<file path="config.mk">
export PLATFORM = ihp-sg13g2
export DESIGN_NAME = cmp_iter
export DESIGN_NICKNAME = d
export VERILOG_FILES = /design/src/rtl/cmp_iter.sv
export SDC_FILE = /design/constraint.sdc
export NUM_CORES = 1
export LEC_CHECK = 0
export ABC_AREA = 1
export BUFFER_PORTS_ARGS = -buffer_cell sg13g2_buf_4
export CORE_ASPECT_RATIO = 0.9
export CORE_MARGIN = 20
export CORE_UTILIZATION = 50
export CTS_BUF_LIST = sg13g2_buf_2
export CTS_CLUSTER_DIAMETER = 50
export DETAILED_ROUTE_END_ITERATION = 6
export PLACE_DENSITY = 0.83
export SLEW_MARGIN = 25
export SYNTH_ARGS = -nofsm -noshare
export SYNTH_HDL_FRONTEND = slang
export SYNTH_SLANG_ARGS = --single-unit
</file>
<file path="constraint.sdc">
create_clock -name clk -period 1.1 [get_ports clk]
set_clock_uncertainty 0.2 [all_clocks]
set_input_delay 0.11 -clock clk [delete_from_list [all_inputs] [get_ports clk]]
set_output_delay 0.11 -clock clk [all_outputs]
set_load 0.01 [all_outputs]
</file>
<file path="src/rtl/cmp_iter.sv">
// Iterative compare unit: resolves all eight funct3 compare/branch conditions
// DIGIT bits per cycle, MSB first, behind valid/ready handshakes on both sides.
module cmp_iter #(
    parameter int WIDTH      = 32,
    parameter int DIGIT      = 4,
    parameter int EARLY_EXIT = 1
) (
    input  logic             clk,
    input  logic             rst,
    input  logic             in_valid,
    output logic             in_ready,
    input  logic [2:0]       op,
    input  logic [WIDTH-1:0] x1,
    input  logic [WIDTH-1:0] x2,
    output logic             out_valid,
    input  logic             out_ready,
    output logic [WIDTH-1:0] out,
    output logic             lt,
    output logic             eq
);
    localparam int N  = WIDTH / DIGIT;
    localparam int KW = (N > 1) ? $clog2(N) : 1;

    typedef enum logic [1:0] {IDLE, BUSY, DONE} state_t;

    state_t            state_reg, state_next;
    logic [2:0]        op_reg;
    logic [WIDTH-1:0]  a_reg, b_reg;
    logic [KW-1:0]     k_reg;
    logic              found_reg, lt_work_reg;
    logic [WIDTH-1:0]  out_reg;
    logic              lt_reg, eq_reg;

    logic [DIGIT-1:0]  d1, d2;
    logic              diff, last, finish, lt_now, eq_now, res, is_signed;
    logic [WIDTH-1:0]  sign_mask;

    // Flipping the sign bit maps two's-complement order onto unsigned order.
    assign sign_mask = WIDTH'(1) << (WIDTH - 1);
    assign is_signed = (op == 3'b010) || (op == 3'b100) || (op == 3'b101);

    // Operands shift left each cycle, so the current digit is always on top.
    assign d1     = a_reg[WIDTH-1 -: DIGIT];
    assign d2     = b_reg[WIDTH-1 -: DIGIT];
    assign diff   = (d1 != d2);
    assign last   = (k_reg == KW'(N - 1));
    assign finish = last || ((EARLY_EXIT != 0) && diff);

    // The first differing digit decides; later digits cannot override it.
    assign lt_now = found_reg ? lt_work_reg : (diff && (d1 < d2));
    assign eq_now = !found_reg && !diff;

    always_comb begin
        res = lt_now;
        case (op_reg)
            3'b000:         res = eq_now;
            3'b001:         res = !eq_now;
            3'b101, 3'b111: res = !lt_now;
            default:        res = lt_now;
        endcase
    end

    always_comb begin
        state_next = state_reg;
        case (state_reg)
            IDLE:    if (in_valid) state_next = BUSY;
            BUSY:    if (finish) state_next = DONE;
            DONE:    if (out_ready) state_next = IDLE;
            default: state_next = IDLE;
        endcase
    end

    always_ff @(posedge clk) begin
        if (rst) begin
            state_reg   <= IDLE;
            op_reg      <= 3'b000;
            a_reg       <= '0;
            b_reg       <= '0;
            k_reg       <= '0;
            found_reg   <= 1'b0;
            lt_work_reg <= 1'b0;
            out_reg     <= '0;
            lt_reg      <= 1'b0;
            eq_reg      <= 1'b0;
        end else begin
            state_reg <= state_next;
            case (state_reg)
                IDLE: begin
                    if (in_valid) begin
                        op_reg      <= op;
                        a_reg       <= x1 ^ (is_signed ? sign_mask : '0);
                        b_reg       <= x2 ^ (is_signed ? sign_mask : '0);
                        k_reg       <= '0;
                        found_reg   <= 1'b0;
                        lt_work_reg <= 1'b0;
                    end
                end
                BUSY: begin
                    a_reg <= a_reg << DIGIT;
                    b_reg <= b_reg << DIGIT;
                    k_reg <= k_reg + KW'(1);
                    if (diff && !found_reg) begin
                        found_reg   <= 1'b1;
                        lt_work_reg <= (d1 < d2);
                    end
                    if (finish) begin
                        out_reg <= WIDTH'(res);
                        lt_reg  <= lt_now;
                        eq_reg  <= eq_now;
                    end
                end
                default: ;
            endcase
        end
    end

    assign in_ready  = (state_reg == IDLE);
    assign out_valid = (state_reg == DONE);
    assign out       = out_reg;
    assign lt        = lt_reg;
    assign eq        = eq_reg;
endmodule

</file>
Yosys cells after proc, flatten, opt, wreduce, memory -nomap -nowiden --
Index checks and enable logic that the tools add are counted.
Storage, ports and cells: bits in registers 77, logic and storage cells 65
Cells by class: add/subtract/negate cells 1, $lt $le $gt $ge 1, equality and inequality tests 14, mux-type cells 18, bitwise gates (word level) 2, reduce and logical (&&, ||, !) cells 19
Operator list (count):
- $pmux 32 s2 | 2
- $mux 32 | 3
- $xor 32x32->32 | 2
- $eq 3x3->1 const B | 5
- $mux 2 | 3
- $ne 2x2->1 const B | 3
- $pmux 2 s3 | 1
- $pmux 3 s2 | 1
- $reduce_and 2->1 | 3
- $reduce_and 3->1 | 2
- $logic_not 1->1 | 4
- $lt 4x4->1 | 1
- $mux 1 | 4
- $ne 4x4->1 | 1
- $pmux 1 s2 | 2
- $add 3x1->3 const B | 1
- $eq 3x1->1 const B | 1
- $eq 3x2->1 const B | 1
- $logic_and 1x1->1 | 3
- $logic_not 3->1 | 1
- $logic_or 1x1->1 | 3
- $mux 3 | 1
- $pmux 1 s3 | 1
- $eq 2x1->1 const B | 1
- 5 further kinds | 5

Logic depth before layout (Yosys ltp) --
Gate-level depths: netlist of run 1.
depth in word-level cells 7, mapped depth 11

Worst setup path before layout of run 1 --
OpenSTA, ideal clock, no wires.
kind reg2reg, start reg b_reg[30], end reg out_reg[0] (netlist: out[0]), setup time 0.119 ns, data arrival time 0.757 ns, required time 0.781 ns, setup slack 0.024 ns, cell stages (with the launch flop) 10, cells stage by stage dfrbpq_1 > xnor2_1 > nand2_1 > nor2_2 > nand2_1 > nand2_1 > nand3_1 > nand2_1 > nor2_1 > nor2b_1
Between the ends: longest elaborated chain between the ends 5, elaborated cells on any way between the ends 11
Ends and longest elaborated chain:
- start: declaration | line 28 | logic [WIDTH-1:0] a_reg, b_reg;
- start signal: assignment | line 92 | b_reg <= x2 ^ (is_signed ? sign_mask : '0);
- start signal: assignment | line 100 | b_reg <= b_reg << DIGIT;
- $lt 4x4->1 or $ne 4x4->1 (tied branches) | line 50, 45
- $logic_and 1x1->1 or $logic_not 1->1 (tied branches) | line 50, 51
- $mux 1 or $logic_and 1x1->1 (tied branches) | line 50, 51
- $logic_not 1->1, on equally long branches | line 58, 57
- $pmux 1 s3 | line 55 | case (op_reg)
- end signal: assignment | line 107 | out_reg <= WIDTH'(res);
- end: declaration | line 31 | logic [WIDTH-1:0] out_reg;
Several ways; a longest one is shown, not always the timed one. A chain may end at the register's enable or synchronous reset.

Worst setup path in the final report of run 1 --
start reg a_reg[29], end reg lt_work_reg
Between the ends: longest elaborated chain between the ends 4, elaborated cells on any way between the ends 7
Ends and longest elaborated chain:
- start: declaration | line 28
- start signal: assignment | line 91 | a_reg <= x1 ^ (is_signed ? sign_mask : '0);
- start signal: assignment | line 99 | a_reg <= a_reg << DIGIT;
- parallel branches: the longest is 4 deep, another holds $lt 4x4->1
- end signal: assignment | line 104 | lt_work_reg <= (d1 < d2);
- end: declaration | line 30 | logic found_reg, lt_work_reg;
Several ways; the timed one is not identified. The select of a mux whose other input is x is not followed.

==> summary.md, run 1 <==
| Metric | Value |
|---|---|
| Max clock buf depth | `2` |
| Initial antenna violation count | `0` |
| Initial DRC Count | `813` |
| Port bufs | `75` |
| Total Routing Usage GR | `12.7%` |
| Antenna diodes | `0` |
| Register area share after synthesis | `51.7%` |
| Outcome | `complete, but fails checks` |
| Die W | `167 um` |
| Worst-path maximum fanout | `5` |
| Area Growth Syn to Fin | `81.9%` |
| Core box area | `0.0139 mm2` |
| Mapped Area | `0.00729 mm2` |
| Metal2 Track Usage GR | `37.1%` |
| Top cells by area, synth | `dfrbpq_1, a21oi_1, o21ai_1, nor2b_1, buf_1` |
| CP max stage cell | `dfrbpq_2` |
| DIE HEIGHT | `155 um` |
| Final-report hold violation count | `0` |
| H-tree depth | `4` |
| Worst Path Arrival | `1.50 ns` |
| Worst IR Drop VDD | `23.1 mV` |
| Largest net degree at the start of global routing | `17` |
| Largest area contributor in the synthesized netlist | `dfrbpq_1` |
| Finished Layout Cells | `822` |
| DR pass1 iterations | `5` |
| First-pass GRT wire length | `36600 um` |
| TritonCTS clock tree | `done` |
| Max stage delay on crit path | `0.25 ns` |
| Cell mode on critical path | `nor2_2` |
| Mapped Cells | `489` |
| Max Slew Vio Count | `0` |
| Drt total wl | `31900 um` |
| Vias | `5646` |
| Num CTS Buffers | `17` |
| Aggregate global routing overflow | `0` |
| Hold WC Path Type | `in -> reg` |
| Metal4 WL | `6050 um` |
| WS Path Type | `reg -> reg` |
| Metal2 wire length | `14800 um` |
| DRC | `0` |
| Maximum Capacitance Violations | `0` |
| Vias in the first global route | `4756` |
| Setup-failing EPs final | `79` |
| Placed cell count | `693` |
| Leakage power total | `236 nW` |
| Full die area | `0.0259 mm2` |
| # IOs | `107` |
| Final core utilization | `95.5%` |
| Detailed-route vias per instance | `6.87` |
| Clock net sink count | `77` |
| GRT Metal3 Usage | `15.1%` |
| YS warnings | `1` |
| FP Rows | `29` |
| Final Wtd Congestion | `0.530` |
| Setup ws final | `-0.360 ns` |
| Area share of the largest cell type after synthesis | `51.7%` |
| Mean Syn Cell Area | `14.9 um2` |
| Root buffer cell | `buf_2` |
| Proportion of layout cells with a drive suffix above 1 | `36.3%` |
| Post-synth cell types | `22` |
| Clock slew at reported path FFs | `0.10 ns` |
| GRT busiest layer | `Metal2` |
| Failing checks | `fanout limit, setup timing` |
| Worst Max-Slew Pin Slew | `0.249 ns` |
| Dpl ws | `-0.275 ns` |
| RSZ-0062 raised after global routing | `yes` |
| Final critical-path required period | `1.46 ns` |
| WP data required | `1.14 ns` |
| HPWL Detailed | `12800 um` |
| Final ANT Viol Nets | `0` |
| Initial Util | `52.5%` |
| Setup_tns | `-14.14 ns` |
| CP Launch Type | `flop` |
| Critical Path Sink Type | `flop` |
| # nets final | `892` |
| F_max | `0.685 GHz` |
| Post-synthesis register bit count | `77` |
| Pwr/cell area | `755 mW/mm2` |
| Final Power | `10.0 mW` |
| Cells along the critical path | `inv_4 > nor2_2 > nor2_2 > nand2_2 > nor2_2 > buf_1 > nand3b_1 > o21ai_1 > a21oi_2` |
| Tapcell Cnt | `0` |
| Fin crit share | `133%` |
| Max-fanout violation count | `1` |
| Rel. slew slack | `90.1%` |
| WL Metal3 | `11000 um` |
| Worst-Skew Late Latency | `0.37 ns` |
| Routed len/inst | `38.9 um` |
| Metal4 GRT Util | `1.63%` |
==> what timing repair did <==
| action | in CTS | in global routing |
|---|---|---|
| resized for setup | 191 | 71 |
| pin swaps | 59 | 37 |
| setup buffers | 23 | 24 |
| hold endpoints to repair | 71 | 1 |
| endpoints found under the setup margin | 79 | 79 |
| hold buffers | 68 | 1 |
| gates cloned | 0 | 0 |
==> layout by cell type (no fill, tap or decap) <==
cell type / Yosys / layout
a21oi_1: 124 / 67
a21oi_2: 1 / 58
a22oi_1: 10 / 10
and2_1: 1 / 1
buf_1: 51 / 48
buf_16: 0 / 37
buf_2: 14 / 34
buf_4: 0 / 76
buf_8: 0 / 25
dfrbpq_1: 77 / 67
dfrbpq_2: 0 / 10
dlygate4sd3_1: 0 / 69
inv_1: 23 / 19
inv_2: 2 / 6
inv_4: 0 / 3
nand2_1: 22 / 7
nand2_2: 0 / 15
nand2b_1: 3 / 3
nand3_1: 4 / 4
nand3b_1: 1 / 1
nor2_1: 24 / 11
nor2_2: 3 / 16
nor2b_1: 55 / 39
nor2b_2: 0 / 16
nor3_1: 3 / 1
nor3_2: 0 / 2
o21ai_1: 66 / 66
tiehi: 1 / 77
tielo: 1 / 31
xnor2_1: 2 / 2
xor2_1: 1 / 1
==> kinds of logic (layout without fill, tap and decap cells) <==
family	after synthesis	in the layout	synth area share [%]
other	2	108	0.199
AND/OR/NAND/NOR	116	116	13.4
buffers and inverters	90	317	8.73
AO/OA/AOI/OAI	201	201	25.3
flip-flops	77	77	51.7
XOR/XNOR	3	3	0.597
==> cells in the mapped netlist <==
master / count
buf_1: 51
tielo: 1
nand2b_1: 3
nor2b_1: 55
dfrbpq_1: 77
nor3_1: 3
xor2_1: 1
xnor2_1: 2
nand2_1: 22
o21ai_1: 66
inv_1: 23
a21oi_1: 124
and2_1: 1
nor2_1: 24
nand3b_1: 1
nand3_1: 4
a22oi_1: 10
inv_2: 2
nor2_2: 3
buf_2: 14
a21oi_2: 1
tiehi: 1
==> metal layers <==
metal   vias to the layer above  share of wire (%)
Metal4                       26                 19
Metal1                     2245                  -
Metal5                        -               0.39
Metal2                     2699                 46
Metal3                      676                 34
==> worst max-delay path: cells and delay by family (launching register included) <==
kind                   cells  cell delay, ns
AOI/OAI and AO/OA          2            0.26
buffers and inverters      2            0.12
DFF                        1            0.25
and+or+nand+nor            5            0.51
==> power breakdown <==
group / internal (mW) / switching, mW
sequential: 4.40 / 0.312
combinational: 2.30 / 1.91
clock: 0.312 / 0.763
==> per-stage QoR <==
step | instance area (um2) | hold WS [ns]
3_5_place_dp | 9510 | 0.0843
3_3_place_gp | 9500 | 0.0795
2_1_floorplan | 8060 | 0.00951
5_1_grt | 13300 | 0.0797
6_report | 13300 | 0.0770
4_1_cts | 12500 | -0.133
==> area by class of cell <==
cell class	count	area, um2
clock buffers	17	154
clock inverters	3	16.3
fillers	212	630
inverters	25	163
multi-input cells	320	3350
flip-flops and latches	77	3790
tie cells	108	784
repair buffers	272	5000
==> worst paths after layout <==
check                               start  slack [ns]     endpoint  depth (start not counted)
worst max-delay path            a_reg[29]       -0.36  lt_work_reg                          9
worst min register to register  a_reg[17]        0.16    a_reg[21]                          2
worst max register to register  a_reg[29]       -0.36  lt_work_reg                          9
worst min-delay path             in_valid        0.08     b_reg[3]                          6
(Power assumes the default switching activity.)
==> run 2: changes to the inputs <==
CORE_ASPECT_RATIO = not set   (was 0.9)
==> summary.md, run 2 (same netlist as run 1, synthesis figures left out) <==
| Metric | Value |
|---|---|
| Outcome | `complete, but fails checks` |
| Failing checks | `fanout limit, setup timing` |
| Final critical-path required period | `1.38 ns (-0.0817 ns)` |
| Placed cell count | `700 (+1.0%)` |
| WHS | `0.0725 ns (-0.00444 ns)` |
| # IOs | `107 (unchanged)` |
| Final Wtd Congestion | `0.557 (+5.1%)` |
| CP Launch Type | `flop` |
| Worst-path maximum fanout | `7 (+2)` |
| Final core utilization | `88.9% (-6.6 points)` |
| HPWL Detailed | `12500 um (-2.6%)` |
| Max Slew Vio Count | `0 (unchanged)` |
| Final Instance Area | `0.0125 mm2 (-5.4%)` |
| WL Metal3 | `9130 um (-17%)` |
| Int Pwr | `6.64 mW (-5.4%)` |
| Port bufs | `75 (unchanged)` |
| Most common cell after layout, fill and taps aside | `a21oi_1` |
| H-tree depth | `4 (unchanged)` |
| Clock net sink count | `77 (unchanged)` |
| Aggregate global routing overflow | `0 (unchanged)` |
| RSZ-0062 raised after global routing | `yes` |
| WP buf/inv | `5 (+3)` |
| Worst IR Drop VDD | `13.4 mV (-42%)` |
| Crit Reg-Reg Startpoint | `state_reg[0]` |
| Hold WC Path Type | `in -> reg` |
| Initial DRC Count | `543 (-33%)` |
| Crit Reg-Reg Endpoint | `a_reg[23]` |
| Leakage power total | `257 nW (+9.1%)` |
| Max-fanout violation count | `1 (unchanged)` |
| Routed len/inst | `31.7 um (-18%)` |
| Detailed-route vias per instance | `6.20 (-9.7%)` |
| Worst Path Arrival | `1.39 ns (-0.11 ns)` |
| Num CTS Buffers | `17 (unchanged)` |
| Vias | `5087 (-9.9%)` |
| Clock network power share | `11.2% (+0.5 points)` |
| Core box area | `0.0141 mm2 (+1.6%)` |
| R2r setup slk | `-0.28 ns (+0.08 ns)` |
| Rel. slew slack | `90.8% (+0.73 points)` |
| Worst Max-Slew Pin Slew | `0.231 ns (-0.0182 ns)` |
| TritonCTS clock tree | `done` |
| Proportion of layout cells with a drive suffix above 1 | `30.4% (-5.9 points)` |
| Final ANT Viol Nets | `0 (unchanged)` |
| Vias in the first global route | `4380 (-7.9%)` |
| Cell count of the worst hold path | `6 (unchanged)` |
| Largest net degree at the start of global routing | `17 (unchanged)` |
| Fin crit share | `125% (-7.4 points)` |
| First-pass GRT wire length | `29800 um (-18%)` |
| F_max | `0.726 GHz (+5.9%)` |
| Pwr/cell area | `732 mW/mm2 (-2.9%)` |
| Root buffer cell | `buf_2` |
| Switch share | `27.7% (-2.1 points)` |
| Initial Util | `51.7% (-0.84 points)` |
| Finished Layout Cells | `820 (-0.24%)` |
| DR pass1 iterations | `4 (-1)` |
| Hold_sp | `in_valid` |
| Combinational Power Share | `38.1% (-4.0 points)` |
| Tapcell Cnt | `0 (unchanged)` |
| CP delay by family, top | `buffers and inverters` |
| Maximum Capacitance Violations | `0 (unchanged)` |
| Area Growth Syn to Fin | `72.1%` |
| Worst-Skew Late Latency | `0.36 ns (about the same)` |
| Initial antenna violation count | `0 (unchanged)` |
| Metal2 wire length | `13700 um (-7.4%)` |
| Dpl ws | `-0.170 ns (+0.105 ns)` |
| Register share of total power | `50.8% (+3.7 points)` |
| Setup ws final | `-0.278 ns (+0.0817 ns)` |
| Die W | `161 um (-3.9%)` |
| Final-report hold violation count | `0 (unchanged)` |
| Total Routing Usage GR | `10.1% (-2.6 points)` |
| Full die area | `0.0258 mm2 (about the same)` |
| Clock slew at reported path FFs | `0.10 ns (about the same)` |
| Sw power | `2.55 mW (-15%)` |
| Antenna diodes | `0 (unchanged)` |
| CP max stage cell | `dfrbpq_2` |
| WP data required | `1.11 ns (-0.03 ns)` |
| WS Path Type | `reg -> reg` |
| Critical Path Sink Type | `flop` |
| FP Rows | `31 (+6.9%)` |
| Max clock buf depth | `2 (unchanged)` |
| DRC | `0 (unchanged)` |
| Max stage delay on crit path | `0.23 ns (-0.02 ns)` |
| Hold endpoint | `b_reg[12]` |
| DIE HEIGHT | `161 um (+4.0%)` |
| Setup-failing EPs final | `79 (unchanged)` |
| Cells along the critical path | `o21ai_1 > inv_2 > buf_8 > buf_16 > buf_16 > buf_8 > o21ai_1 > a21oi_1` |
| Post-DP Area | `0.00969 mm2 (+1.9%)` |
| Commonest cells after routing, fill and taps aside | `a21oi_1, tiehi, buf_4` |
| # nets final | `890 (-0.22%)` |
| Drt total wl | `26000 um (-19%)` |
| Metal4 WL | `3180 um (-47%)` |
| Cells on worst reg2reg path | `8 (-1)` |
run 2: changes by cell type in the layout (fill, tap and decap cells not counted), sizes merged:
| cell | delta |
|---|---|
| buf | -2 |
run 2: how the worst max path moves through the flow:
stage / startpoint / end / slack (ns) / cells after the start
2_1_floorplan: b_reg[30] / out[0] / 0.02 / 9
3_3_place_gp: state_reg[0] / b_reg[23] / -0.12 / 6
3_5_place_dp: state_reg[0] / b_reg[25] / -0.17 / 6
4_1_cts: b_reg[29] / eq / -0.09 / 8
5_1_grt: state_reg[0] / a_reg[18] / -0.32 / 8
6_report: state_reg[0] / a_reg[23] / -0.28 / 8
run 2: cell type report:
cell class / count / area [um2]
inverter: 25 / 154
clock buffer: 17 / 154
sequential: 77 / 3790
tie: 108 / 784
timing repair buffer: 270 / 4520
fill: 362 / 1570
clock inverter: 3 / 16.3
multi-input combinational: 320 / 3130
run 2: power groups by stage:
stage / Combinational, mW / Clock (mW) / Sequential, mW
floorplan: 1.03 / 0 / 4.61
global placement: 1.82 / 0 / 4.65
detailed placement: 1.88 / 0 / 4.67
CTS: 2.48 / 0.935 / 4.62
global route: 3.69 / 1.12 / 4.68
finish: 3.50 / 1.03 / 4.67
run 2: per-stage QoR:
stage / TNS [ns] / total power, mW
after floorplan: 0 / 5.64
after global placement: -3.69 / 6.47
after detailed placement: -6.81 / 6.55
after CTS: -3.65 / 8.03
after global routing: -15.38 / 9.49
final: -12.76 / 9.19
run 2: per-layer routing:
layer,vias up,track usage [%],part of all wire [%]
Metal5,-,0,0.058
Metal4,2,0.457,12
Metal3,404,13.0,35
Metal2,2447,28.9,53
Metal1,2234,-,-
run 2: worst reg2reg max path, stage delays in order, from the launching register on:
cell	delay [ns]
dfrbpq_2	0.23
o21ai_1	0.16
inv_2	0.09
buf_8	0.11
buf_16	0.09
buf_16	0.08
buf_8	0.07
o21ai_1	0.12
a21oi_1	0.08
run 2: timing repair:
action / 4_1_cts / 5_1_grt
endpoints found under the hold margin: 73 / 0
cloned: 0 / 0
setup buffers: 18 / 17
hold buffers: 69 / 0
pin swaps: 30 / 39
gates resized for setup: 82 / 97
setup endpoints to repair: 79 / 79
==> run 3: changes to the inputs <==
==> constraint.sdc (replaced) <==
create_clock -name clk -period 1.1 [get_ports clk]
set_clock_uncertainty 0.2 [all_clocks]
set_input_delay 0 -clock clk [delete_from_list [all_inputs] [get_ports clk]]
set_output_delay 0 -clock clk [all_outputs]
set_load 0.01 [all_outputs]
==> summary.md, run 3 (same netlist as run 1, synthesis figures left out) <==
| Metric | Value |
|---|---|
| Outcome | `complete, but fails checks` |
| Failing checks | `fanout limit, setup timing` |
| Hold WC Path Type | `in -> reg` |
| Max-fanout violation count | `1 (unchanged)` |
| Port bufs | `75 (unchanged)` |
| Metal4 WL | `4750 um (+49%)` |
| WP data required | `1.11 ns (about the same)` |
| Placed cell count | `705 (+0.71%)` |
| Combinational Power Share | `43.1% (+5.0 points)` |
| # IOs | `107 (unchanged)` |
| Detailed-route vias per instance | `6.79 (+9.5%)` |
| Full die area | `0.0258 mm2 (unchanged)` |
| Max stage delay on crit path | `0.23 ns (about the same)` |
| Multi-input combinational cell area | `0.00355 mm2 (+13%)` |
| Worst Max-Slew Pin Slew | `0.288 ns (+0.0567 ns)` |
| Die W | `161 um (unchanged)` |
| Final ANT Viol Nets | `0 (unchanged)` |
| Initial Util | `51.7% (unchanged)` |
| Cells along the critical path | `buf_1 > nand2b_1 > nand2_2 > nor2_2 > nand2_2 > nand3_1 > nand2_1 > nand2_1 > nand2_1 > nor2_1 > nor2b_1` |
| Critical Path Sink Type | `flop` |
| Final Instance Area | `0.0137 mm2 (+9.5%)` |
| Area Growth Syn to Fin | `88.5%` |
| Vias in the first global route | `4542 (+3.7%)` |
| Register share of total power | `46.1% (-4.7 points)` |
| Dpl ws | `-0.195 ns (-0.0248 ns)` |
| Max Slew Vio Count | `0 (unchanged)` |
| Maximum Capacitance Violations | `0 (unchanged)` |
| Total Routing Usage GR | `10.9% (+0.82 points)` |
| Root buffer cell | `buf_2` |
| DR pass1 iterations | `5 (+1)` |
| Proportion of layout cells with a drive suffix above 1 | `40.9% (+10 points)` |
| Switch share | `30.2% (+2.5 points)` |
| Setup ws final | `-0.412 ns (-0.134 ns)` |
| DRC | `0 (unchanged)` |
| Commonest cells after routing, fill and taps aside | `a21oi_2, tiehi, buf_4` |
| Leakage power total | `245 nW (-5.0%)` |
| Clock slew at reported path FFs | `0.08 ns (-0.02 ns)` |
| Sw power | `3.09 mW (+21%)` |
| Register Area | `0.00379 mm2 (unchanged)` |
| Worst-Skew Late Latency | `0.35 ns (about the same)` |
| DIE HEIGHT | `161 um (unchanged)` |
| Num CTS Buffers | `17 (unchanged)` |
| Max clock buf depth | `2 (unchanged)` |
| Final-report hold violation count | `0 (unchanged)` |
| Aggregate global routing overflow | `0 (unchanged)` |
| Setup-failing EPs final | `78 (-1.3%)` |
| Final Wtd Congestion | `0.555 (-0.36%)` |
| Finished Layout Cells | `837 (+2.1%)` |
| Cell mode on critical path | `nand2_1` |
| RSZ-0062 raised after global routing | `yes` |
| Worst-path maximum fanout | `4 (-3)` |
| Vias | `5686 (+12%)` |
| Routed len/inst | `38.6 um (+22%)` |
| # nets final | `907 (+1.9%)` |
| Rel. slew slack | `88.5% (-2.3 points)` |
| Number of fill cells | `140 (-61%)` |
| Pwr/cell area | `744 mW/mm2 (+1.6%)` |
| WL Metal3 | `11200 um (+23%)` |
| FP Rows | `31 (unchanged)` |
| CP Launch Type | `flop` |
| Fin crit share | `137% (+12 points)` |
| R2r setup slk | `-0.41 ns (-0.13 ns)` |
| HPWL Detailed | `12700 um (+1.9%)` |
| Post-DP Area | `0.00971 mm2 (+0.22%)` |
| Clock net sink count | `77 (unchanged)` |
| First-pass GRT wire length | `32200 um (+8.0%)` |
| Antenna diodes | `0 (unchanged)` |
| F_max | `0.661 GHz (-8.9%)` |
| Worst Path Arrival | `1.52 ns (+0.13 ns)` |
| Clock network power share | `10.8% (-0.4 points)` |
| Int Pwr | `7.14 mW (+7.4%)` |
| Metal2 wire length | `16300 um (+19%)` |
| Initial antenna violation count | `0 (unchanged)` |
| Final critical-path required period | `1.51 ns (+0.134 ns)` |
| Largest net degree at the start of global routing | `17 (unchanged)` |
| Tapcell Cnt | `0 (unchanged)` |
| Worst IR Drop VDD | `16.4 mV (+23%)` |
| Drt total wl | `32300 um (+24%)` |
| WP buf/inv | `1 (-4)` |
| Most common cell after layout, fill and taps aside | `a21oi_2` |
| TritonCTS clock tree | `done` |
| H-tree depth | `4 (unchanged)` |
| CP delay by family, top | `simple AND/OR/NAND/NOR gates` |
| Core box area | `0.0141 mm2 (unchanged)` |
| WS Path Type | `reg -> reg` |
| Initial DRC Count | `729 (+34%)` |
| CP max stage cell | `dfrbpq_2` |
run 3: cell count changes in the layout (fill, tap and decap cells not counted), moves of 2 or more:
| cell | change |
|---|---|
| buf_16 | +16 |
| nor2b_1 | -27 |
| a21oi_1 | -61 |
| buf_8 | +2 |
| nor2b_2 | +27 |
| nor2_2 | -3 |
| buf_2 | -11 |
| dlygate4sd3_1 | +2 |
| buf_1 | +8 |
| inv_1 | -2 |
| a21oi_2 | +61 |
| nor2_1 | +3 |
run 3: final cells by class:
type / instances / share of cell area, %
multi-input cells: 320 / 25.8
clock inverters: 3 / 0.119
tie cells: 108 / 5.70
inverters: 25 / 1.23
repair buffers: 287 / 38.4
clock buffers: 17 / 1.12
flip-flops and latches: 77 / 27.6
run 3: worst paths after layout:
kind / endpoint / from / depth (start not counted)
worst min-delay path: a_reg[2] / x1[2] / 4
worst max-delay path: out[0] / a_reg[31] / 11
worst min register to register: b_reg[24] / b_reg[20] / 2
worst max register to register: out[0] / a_reg[31] / 11
run 3: per-stage QoR:
step	util, %	hold WS (ns)	TNS (ns)	power (mW)
finish	97.4	0.0557	-14.94	10.2
global route	97.4	0.0270	-17.32	10.5
CTS	82.9	0.00127	-2.51	8.07
detailed placement	68.8	-0.0622	-6.39	6.54
global placement	68.7	-0.0618	-2.11	6.45
floorplan	-	-0.100	0	5.64
run 3: per-layer routing:
metal   vias up  global-route usage [%]  part of all wire [%]
Metal5        -                       0                  0.11
Metal4       10                    1.02                    15
Metal3      604                    13.6                    35
Metal2     2800                    31.3                    51
Metal1     2272                       -                     -
run 3: power by group through the flow:
stage	sequential (mW)	combinational (mW)	clock (mW)
CTS	4.62	2.53	0.931
global placement	4.65	1.80	0
floorplan	4.61	1.03	0
global route	4.73	4.56	1.18
detailed placement	4.66	1.88	0
finish	4.71	4.41	1.10
run 3: timing repair:
item,CTS,global route
setup buffers,15,29
hold buffers,71,0
gates resized for setup,93,219
setup endpoints to repair,76,78
pin swaps,30,81
endpoints found under the hold margin,76,0
run 3: worst register-to-register path, stage by stage (launching register included):
cell and delay (ns):
dfrbpq_2 0.23, buf_1 0.09, nand2b_1 0.12, nand2_2 0.06, nor2_2 0.05, nand2_2 0.05, nand3_1 0.16, nand2_1 0.11
nand2_1 0.08, nand2_1 0.07, nor2_1 0.06, nor2b_1 0.09
